===== src/rtl/lag_tile_injector.sv =====
// Tile traffic injector: accepts packet requests, picks an entry PL
// round-robin, then emits the packet's flits with per-PL backpressure.
//
// Ports:
//   clk, rst_n          clock, synchronous active-low reset
//   pkt_valid/pkt_ready request handshake (ready only when idle)
//   pkt_xdest/ydest/len request fields (len 0 is treated as 1)
//   input_full_flag     per-PL full indication from the router input
//   flit_out            registered flit, all-zero when nothing emitted
//   busy                high whenever not idle
//   pkts_sent           tail flits emitted (wraps)
//   flits_sent          valid flits emitted (wraps)

package lag_pkg;
  localparam int router_num_pls_on_entry = 4;
  localparam int PL_W = 2;

  typedef struct packed {
    logic            valid;
    logic [PL_W-1:0] pl;
    logic            head;
    logic            tail;
  } flit_ctrl_t;

  typedef struct packed {
    logic [3:0] xsrc;
    logic [3:0] ysrc;
    logic [3:0] xdest;
    logic [3:0] ydest;
    logic [3:0] flit_id;
    logic [3:0] hops;
  } flit_dbg_t;

  typedef struct packed {
    flit_ctrl_t control;
    flit_dbg_t  debug;
  } flit_t;
endpackage

module lag_tile_injector
  import lag_pkg::*;
#(
  parameter logic [3:0] XSRC      = 4'd0,
  parameter logic [3:0] YSRC      = 4'd0,
  parameter int         NPL_ENTRY = router_num_pls_on_entry
) (
  input  logic                 clk,
  input  logic                 rst_n,
  input  logic                 pkt_valid,
  output logic                 pkt_ready,
  input  logic [3:0]           pkt_xdest,
  input  logic [3:0]           pkt_ydest,
  input  logic [3:0]           pkt_len,
  input  logic [NPL_ENTRY-1:0] input_full_flag,
  output flit_t                flit_out,
  output logic                 busy,
  output logic [31:0]          pkts_sent,
  output logic [31:0]          flits_sent
);

  typedef enum logic [1:0] {
    IDLE,
    ARB,
    SEND
  } state_t;

  state_t          r_state;
  logic [PL_W-1:0] r_last_pl;
  logic [PL_W-1:0] r_sel_pl;
  logic [3:0]      r_xdest;
  logic [3:0]      r_ydest;
  logic [3:0]      r_len;
  logic [3:0]      r_flit_id;
  flit_t           r_flit;
  logic [31:0]     r_pkts;
  logic [31:0]     r_flits;

  logic [PL_W-1:0] w_sel;
  logic [PL_W-1:0] w_cand;
  logic            w_any;
  logic            w_emit;
  logic            w_tail;
  flit_t           w_flit;

  // Descending offsets so the nearest free PL after last_pl wins.
  always_comb begin
    w_sel  = '0;
    w_cand = '0;
    w_any  = 1'b0;
    for (int k = NPL_ENTRY; k >= 1; k--) begin
      w_cand = PL_W'((int'(r_last_pl) + k) % NPL_ENTRY);
      if (!input_full_flag[w_cand]) begin
        w_sel = w_cand;
        w_any = 1'b1;
      end
    end
  end

  assign w_emit = (r_state == SEND) &&
                  !input_full_flag[r_sel_pl];
  assign w_tail = (r_flit_id == r_len);

  always_comb begin
    w_flit                = '0;
    w_flit.control.valid  = 1'b1;
    w_flit.control.pl     = r_sel_pl;
    w_flit.control.head   = (r_flit_id == 4'd1);
    w_flit.control.tail   = w_tail;
    w_flit.debug.xsrc     = XSRC;
    w_flit.debug.ysrc     = YSRC;
    w_flit.debug.xdest    = r_xdest;
    w_flit.debug.ydest    = r_ydest;
    w_flit.debug.flit_id  = r_flit_id;
    w_flit.debug.hops     = 4'd0;
  end

  always_ff @(posedge clk) begin
    if (!rst_n) begin
      r_state   <= IDLE;
      r_last_pl <= PL_W'(NPL_ENTRY - 1);
      r_sel_pl  <= '0;
      r_xdest   <= '0;
      r_ydest   <= '0;
      r_len     <= 4'd1;
      r_flit_id <= 4'd1;
      r_flit    <= '0;
      r_pkts    <= '0;
      r_flits   <= '0;
    end else begin
      r_flit <= '0;
      case (r_state)
        IDLE: begin
          if (pkt_valid) begin
            r_xdest   <= pkt_xdest;
            r_ydest   <= pkt_ydest;
            r_len     <= (pkt_len == 4'd0) ? 4'd1 : pkt_len;
            r_flit_id <= 4'd1;
            r_state   <= ARB;
          end
        end
        ARB: begin
          if (w_any) begin
            r_sel_pl  <= w_sel;
            r_last_pl <= w_sel;
            r_state   <= SEND;
          end
        end
        SEND: begin
          if (w_emit) begin
            r_flit    <= w_flit;
            r_flit_id <= r_flit_id + 4'd1;
            r_flits   <= r_flits + 32'd1;
            if (w_tail) begin
              r_pkts  <= r_pkts + 32'd1;
              r_state <= IDLE;
            end
          end
        end
        default: r_state <= IDLE;
      endcase
    end
  end

  assign flit_out   = r_flit;
  assign busy       = (r_state != IDLE);
  assign pkt_ready  = (r_state == IDLE);
  assign pkts_sent  = r_pkts;
  assign flits_sent = r_flits;

endmodule


===== config.mk =====
export PLATFORM = asap7
export DESIGN_NAME = lag_tile_injector
export DESIGN_NICKNAME = d
export VERILOG_FILES = /design/src/rtl/lag_tile_injector.sv
export SDC_FILE = /design/constraint.sdc
export NUM_CORES = 1
export LEC_CHECK = 0
export BUFFER_PORTS_ARGS = -buffer_cell BUFx3_ASAP7_75t_R
export CAP_MARGIN = 0
export CELL_PAD_IN_SITES_DETAIL_PLACEMENT = 1
export CELL_PAD_IN_SITES_GLOBAL_PLACEMENT = 2
export CORE_MARGIN = 1
export CORE_UTILIZATION = 36
export CORNER = TC
export CTS_BUF_LIST = BUFx8_ASAP7_75t_R
export CTS_CLUSTER_DIAMETER = 10
export DETAILED_ROUTE_END_ITERATION = 7
export PLACE_DENSITY = 0.9
export RECOVER_POWER = 50
export SYNTH_ARGS = -nofsm -noshare
export SYNTH_HDL_FRONTEND = slang
export SYNTH_SLANG_ARGS = --single-unit

===== constraint.sdc =====
# times in ps, capacitances in fF
create_clock -name clk -period 435 [get_ports clk]
set_input_delay 21.75 -clock clk [delete_from_list [all_inputs] [get_ports clk]]
set_output_delay 21.75 -clock clk [all_outputs]
set_load 10 [all_outputs]

After elaboration in Yosys (flattened, before gate mapping)
Cells that the tools add are included.

Equal/unequal tests: 8. Reduce and logical (&&, ||, !) cells: 14. Muxes and demuxes: 28. Order comparisons: 5. Add/subtract/negate cells: 7.

Operators with widths (number): 32-bit by 1-bit adder with 32-bit output (second input constant) (2); 29-bit 2-to-1 mux (1); 2-bit 2-to-1 mux (8); 2-bit by 3-bit < comparator with 1-bit output (second input constant) (5); 4-bit 2-to-1 mux (3); 1-bit binary-select mux with 2-bit select (5); 1-bit 2-to-1 mux (9); 3-bit AND reduction (3); 2-bit inequality test (second input constant) (4); 4-bit one-hot mux with 2 select lines (1); 2-bit AND reduction (4); 2-bit one-hot mux with 3 select lines (1); 2-bit by 1-bit adder with 2-bit output (second input constant) (2); 2-bit adder (second input constant) (2); 4-bit by 1-bit adder with 4-bit output (second input constant) (1); 4-bit by 1-bit equality test with 1-bit output (second input constant) (1); 4-bit equality test (1); 4-bit zero test (1); 4-bit AND reduction (1); 2-bit nonzero test (2); 2-bit by 1-bit equality test with 1-bit output (second input constant) (1); 2-bit equality test (second input constant) (1); 2-bit zero test (1); 1-bit logical AND (1); 1-bit zero test (1).

Bits of input ports: 19. Flip-flop bits (word level): 115. Word-level logic and storage cells: 81. Output and inout port bits: 95.

Longest topological paths before layout
Gate-level depths: netlist of the first run.

Depth after elaboration: 9. Gate-level depth with buffers: 9. Depth with buffers taken out: 6.

Least setup slack after synthesis of the first run
OpenSTA, ideal clock, no wires.

Path type: register to register. From: register r_pkts[6], in the netlist pkts_sent[6]. To: register r_pkts[29], in the netlist pkts_sent[29]. Data arrival time: 343.6 ps. Setup time: 18.1 ps. Path buffers: 2. Stages on the path, launching flop included: 9. Setup slack: 73.3 ps. Path through: DFFHQNx1 -> INVx1 -> AND4x1 -> AND3x1 -> AND4x1 -> BUFx2 -> BUFx3 -> AND3x1 -> OA21x2.

Longest elaborated chain between the ends: 1.

Ends and longest elaborated chain: start: declaration (line 75) `logic [31:0] r_pkts;`; start signal: assignment (line 154) `r_pkts <= r_pkts + 32'd1;`; 32-bit by 1-bit adder with 32-bit output (line 154).

No other way between the ends. A chain may end at the register's enable or synchronous reset.

Final worst setup path of the first run
From: register r_flits[0], in the netlist flits_sent[0]. To: register r_flits[20], in the netlist flits_sent[20].

Longest elaborated chain between the ends: 1.

Ends and longest elaborated chain: start: declaration (line 76) `logic [31:0] r_flits;`; start signal: assignment (line 152) `r_flits <= r_flits + 32'd1;`; 32-bit by 1-bit adder with 32-bit output (line 152).

No other way between the ends.

==> results.yml, run 1 <==
outcome:
  outcome: "finished, final reports clean"
clock_tree:
  cts_tree: "built"
  clockBufferDepth: 2
  htreeDepth: 3
  cts_setup_buffers: 0
  insertion_delay_ps: 57
  path_clk_slew_ps: 21
  cts_resized: 0
  root_buffer: "BUFx8"
  clock-sinks: 103
  cts_buffers: 9
pwr:
  power_density_nw_per_um2: 6216
  p_leak_nw: 79.21
  vdd_drop_max_mv: 1.941
global_routing:
  track_usage_pct: 7.088
  grt_max_degree: 58
  overflow: 0
  grt_pass1_wl_mm: 2.462
  grt_pass1_vias: 5299
critical_path:
  cp-start-kind: "register"
  endpoint: "flits_sent[20]"
  worst-path-stages: 6
  cp_slowest_stage_delay_ps: 69
  r2r_slack_ps: 56
  end_kind: "register"
  crit_path_start: "flits_sent[0]"
  reg2reg_from: "flits_sent[0]"
  critPathTopFamily: "simple AND/OR/NAND/NOR gates"
  rr_worst_depth: 6
  r2r-end: "flits_sent[20]"
  crit_top_cell: "OR4x1"
  worstPathRequired_ps: 478
  critical_path_class: "register to register"
  worst-path-buf-inv: 0
  cp.arrival_ps: 422
  worst-path-max-fanout: 10
  worst_path_max_delay_cell: "OR4x1"
  path_cells: "OR3x1 > OR5x1 > OR4x1 > OR4x1 > XNOR2x2 > AND2x2"
logic_synthesis:
  synth_top_area_share_pct: 41.62
  syn_avg_cell_area_um2: 0.1240
  yosysSeqAreaShare_pct: 41.62
  synth_ff_type: "DFFHQNx1"
  netlist_top_cells_area: "DFFHQNx1 (42%), INVx1 (6.2%), XNOR2x2 (6.0%)"
  syn_area_um2: 72.17
  synth_seq_cells: 103
  yosys-top-cells-count: "DFFHQNx1 (103), INVx1 (103), AND3x1 (43), OR3x1 (33), AND2x2 (32)"
  async_flop_share_pct: 0
  postSynthCellCount: 582
  synth_warnings: 1
  yosys.area.top_type: "DFFHQNx1"
  synth_cell_types: 25
sta:
  skew_ps: 4.531
  worstMarginPinSlew_ps: 145.7
  tns_ps: 0
  hold_viol_final: 0
  setup_violations: 0
  timing.fmax_mhz: 2638
  post-route-period-util_pct: 87.15
  hold_ws_ps: 11.61
  slew_headroom_pct: 54.48
  min_period_ps: 379.1
  rsz0062_at_grt: "no"
  finalMaxSlewViolations: 0
placement:
  dp_hpwl_mm: 1.153
  gp_congestion: 0.5246
  numPortBuffers: 101
  dp_cells: 768
route:
  drt_iter0_markers: 158
  wl_m2_um: 606
  num_vias: 5237
  drt-pass1-iter-count: 3
  ant_nets: 0
  dr_wl_m3_um: 731
  m4_length_um: 102
  vias_per_cell: 6.596
  wire_per_inst_um: 1.917
  drc: 0
  wl_mm: 1.522
finish:
  syn_to_final_growth_pct: 16.24
  nets: 705
  diodes: 0
  fin_cells: 794
  drive_gt1_share_pct: 33.62
hold_path:
  worstHoldPathType: "primary input to register"
floorplanning:
  placementRows: 52
  die_w_um: 16.16
  io_pins: 114
  die_height_um: 16.16
  die_area_um2: 261.1
  initial_core_util_pct: 36.47
  core-area_um2: 197.9
flow_run:
  cap_violations: 0
-- cell type report --
type                    count  area [µm²]
inverters                 103       4.505
tie cells                  12      0.5249
repair buffers            116       8.777
well taps                 104       3.033
multi-input cells         341       35.06
fillers                  1316       114.0
flip-flops and latches    103       30.03
clock inverters             6      0.3791
clock buffers               9       1.575
-- kinds of logic (layout without fill, tap and decap cells) --
family / count (synthesis) / count (layout) / share of synthesized area (%)
xor gates and xnor gates: 27 / 27 / 6.000
buffers and inverters: 137 / 234 / 9.737
DFF: 103 / 103 / 41.62
other: 1 / 12 / 0.06061
AOI/OAI and AO/OA: 84 / 84 / 13.05
and+or+nand+nor: 230 / 230 / 29.54
-- cells in the final DEF, fill, tap and decap left out, drive strengths merged, types with 11 or more instances in the layout --
cell type,Yosys,final
OAI21,20,20
OR3,33,33
NOR2,22,22
AND2,32,32
BUF,34,125
OR5,11,11
XNOR2,27,27
OA211,17,17
AO21,12,12
OA21,14,14
AOI21,13,13
OR2,13,13
AND3,44,44
OR4,31,31
TIELO,1,12
NAND2,25,25
DFFHQN,103,103
INV,103,109
-- worst reg2reg max path: stages (launching register included) --
cell      delay (ps)
DFFHQNx1          65
OR3x1             44
OR5x1             66
OR4x1             70
OR4x1             66
XNOR2x2           37
AND2x2            19
-- routing by layer --
metal | part of all wire (%) | GRT usage (%)
M2 | 40 | 14.95
M3 | 48 | 14.23
M4 | 6.7 | 2.241
M5 | 5.4 | 3.196
M6 | 0 | 0
M7 | 0 | 0
-- flip-flops by register name, indices dropped and copies added, names as in the netlist --
signal / cells
r_ydest: 4
r_len: 4
r_flit_id: 4
r_sel_pl: 2
r_xdest: 4
pkts_sent: 32
flits_sent: 32
flit_out: 17
r_state: 2
r_last_pl: 2
-- how the worst min path moves through the flow --
| stage | startpoint | end | slack, ps | depth (start not counted) |
|---|---|---|---|---|
| 3_3_place_gp | pkt_xdest[3] | r_xdest[3] | 56 | 2 |
| 5_1_grt | pkt_xdest[0] | r_xdest[0] | 10 | 3 |
| 2_1_floorplan | pkt_len[1] | r_len[1] | 41 | 1 |
| 6_report | pkt_ydest[1] | r_ydest[1] | 12 | 3 |
| 3_5_place_dp | pkt_ydest[2] | r_ydest[2] | 56 | 2 |
| 4_1_cts | pkt_xdest[1] | r_xdest[1] | 11 | 3 |
-- through the flow --
stage                     power, mW  setup WS [ps]  cell area (µm²)  utilization, %
after detailed placement     0.3615          55.61            82.35           41.62
final                        0.5215          55.89            83.89           42.40
after global routing         0.5347          47.89            83.89           42.40
after floorplan              0.3525          73.32            72.65               -
after CTS                    0.5250          57.66            85.10           43.01
after global placement       0.3607          61.34            82.35           41.62
-- where the power goes --
group	internal, mW	switching, mW	leakage (nW)
Sequential	0.288	0.00546	22.6
Clock	0.0752	0.0947	2.51
Combinational	0.0214	0.0365	54.1
-- timing repair --
action / CTS / global route
hold buffers: 11 / 0
setup endpoints to repair: 0 / 0
endpoints found under the hold margin: 11 / 0
(Power assumes the default switching activity.)
==> inputs of run 2 (changes only) <==
--- a/config.mk
+++ b/config.mk
@@ -10,12 +10,11 @@
 export CELL_PAD_IN_SITES_DETAIL_PLACEMENT = 1
 export CELL_PAD_IN_SITES_GLOBAL_PLACEMENT = 2
 export CORE_MARGIN = 1
-export CORE_UTILIZATION = 36
+export CORE_UTILIZATION = 35
 export CORNER = TC
-export CTS_BUF_LIST = BUFx8_ASAP7_75t_R
 export CTS_CLUSTER_DIAMETER = 10
 export DETAILED_ROUTE_END_ITERATION = 7
-export PLACE_DENSITY = 0.9
+export PLACE_DENSITY_LB_ADDON = 0.1
 export RECOVER_POWER = 50
 export SYNTH_ARGS = -nofsm -noshare
 export SYNTH_HDL_FRONTEND = slang
==> run 2 against run 1 <==
  * Clock skew increased by 1.0 ps
  * Sequential share of layout area is 0.80 points lower
  * Count of clock-buffer cells in the layout rose by 3
  * Total power is 6.6% higher
  * Combinational power is 4.1% higher
  * Worst setup slack improved by 1.5 ps
  * Largest power group unchanged
  * Highest routed layer unchanged
==> results.yml, run 2 (same netlist as run 1, synthesis figures left out) <==
clock_tree:
  root_buffer: "BUFx4"
  path_clk_slew_ps: 32
  cts_setup_buffers: 0
  cts_resized: 0
  htreeDepth: 3
  cts_tree: "built"
  cts_buffers: 9
  clockBufferDepth: 2
  insertion_delay_ps: 68
  clock-sinks: 103
floorplanning:
  die_area_um2: 267.6
  initial_core_util_pct: 35.92
  core-area_um2: 200.9
  io_pins: 114
  placementRows: 52
  die_w_um: 16.36
  die_height_um: 16.36
pwr:
  vdd_drop_max_mv: 1.668
  power_density_nw_per_um2: 6475
  p_leak_nw: 81.14
route:
  num_vias: 5182
  drt-pass1-iter-count: 3
  vias_per_cell: 6.413
  wire_per_inst_um: 1.891
  wl_mm: 1.528
  drt_iter0_markers: 104
  ant_nets: 0
  drc: 0
critical_path:
  critical_path_class: "register to register"
  worstPathRequired_ps: 492
  reg2reg_from: "flits_sent[0]"
  end_kind: "register"
  rr_worst_depth: 6
  r2r-end: "flits_sent[20]"
  worst-path-max-fanout: 10
  cp.arrival_ps: 435
  crit_path_start: "flits_sent[0]"
  endpoint: "flits_sent[20]"
  cp-start-kind: "register"
  r2r_slack_ps: 57
finish:
  nets: 718
  drive_gt1_share_pct: 35.37
  diodes: 0
  layout_common_cells: "BUFx2 (106), INVx1 (103), DFFHQNx1 (103)"
  syn_to_final_growth_pct: 18.91
  final_common_cell: "BUFx2"
  design_area_um2: 85.82
global_routing:
  grt_max_degree: 56
  track_usage_pct: 7.043
  grt_pass1_vias: 5354
  overflow: 0
  grt_pass1_wl_mm: 2.473
placement:
  gp_congestion: 0.5366
  post_dp_cell_area_um2: 82.41
  numPortBuffers: 101
  dp_hpwl_mm: 1.117
  pre_cts_slack_ps: 56.05
sta:
  fin_ws_ps: 57.43
  setup_violations: 0
  slew_headroom_pct: 56.10
  min_period_ps: 377.6
  skew_ps: 5.552
  timing.fmax_mhz: 2649
  tns_ps: 0
  rsz0062_at_grt: "no"
  post-route-period-util_pct: 86.80
  hold_viol_final: 0
  worstMarginPinSlew_ps: 140.5
  hold_ws_ps: 12.64
  finalMaxSlewViolations: 0
flow_run:
  cap_violations: 0
outcome:
  outcome: "finished, final reports clean"
hold_path:
  min_from: "input_full_flag[0]"
  worstHoldPathType: "primary input to register"
## run 2: cell types whose count changed in the layout (fill, tap and decap cells not counted), sizes merged
cell,delta
INV,-4
CKINVDC,+2
BUF,+16
## run 2: worst min-delay path by stage
stage,to,depth (start not counted),slack [ps]
after CTS,r_state[0],5,9
after detailed placement,r_ydest[1],2,56
after global routing,r_xdest[1],4,7
after global placement,r_xdest[1],2,56
final,r_state[0],5,13
after floorplan,r_len[1],1,41
## run 2: report_power, final
group,leakage (nW),switching [mW],internal [mW]
Sequential,22.6,0.00542,0.286
Clock,3.36,0.104,0.0993
Combinational,55.2,0.0371,0.0232
## run 2: final cells by class
type	count	area [µm²]
fillers	1331	115.1
multi-input cells	341	35.06
flip-flops and latches	103	30.03
repair buffers	129	9.798
inverters	103	4.505
well taps	104	3.033
clock buffers	12	1.997
clock inverters	4	0.8602
tie cells	12	0.5249
## run 2: timing repair
item / CTS / global route
hold endpoints to repair: 13 / 0
setup endpoints to repair: 0 / 0
hold buffers: 24 / 0
## run 2: metrics by stage
stage | power (mW) | cells | util [%]
floorplan | 0.3525 | 593 | -
global placement | 0.3614 | 768 | 41.02
detailed placement | 0.3618 | 768 | 41.02
CTS | 0.5619 | 808 | 43.31
global route | 0.5710 | 808 | 42.71
finish | 0.5557 | 808 | 42.71
## run 2: worst max-delay path, stage by stage, from the launching register on
cell and delay, ps:
DFFHQNx1 68, OR3x1 45, OR5x1 66, OR4x1 68, OR4x1 64, XNOR2x2 37, AND2x2 19
## run 2: per-layer routing
layer	vias to the layer above	share of wire [%]	wire length, µm	GRT usage (%)
M1	2168	-	-	-
M2	2743	43	654	15.87
M3	197	46	708	13.75
M4	74	5.8	89	1.904
M5	0	5.0	76	2.957
M6	0	0	0	0
M7	-	0	0	0
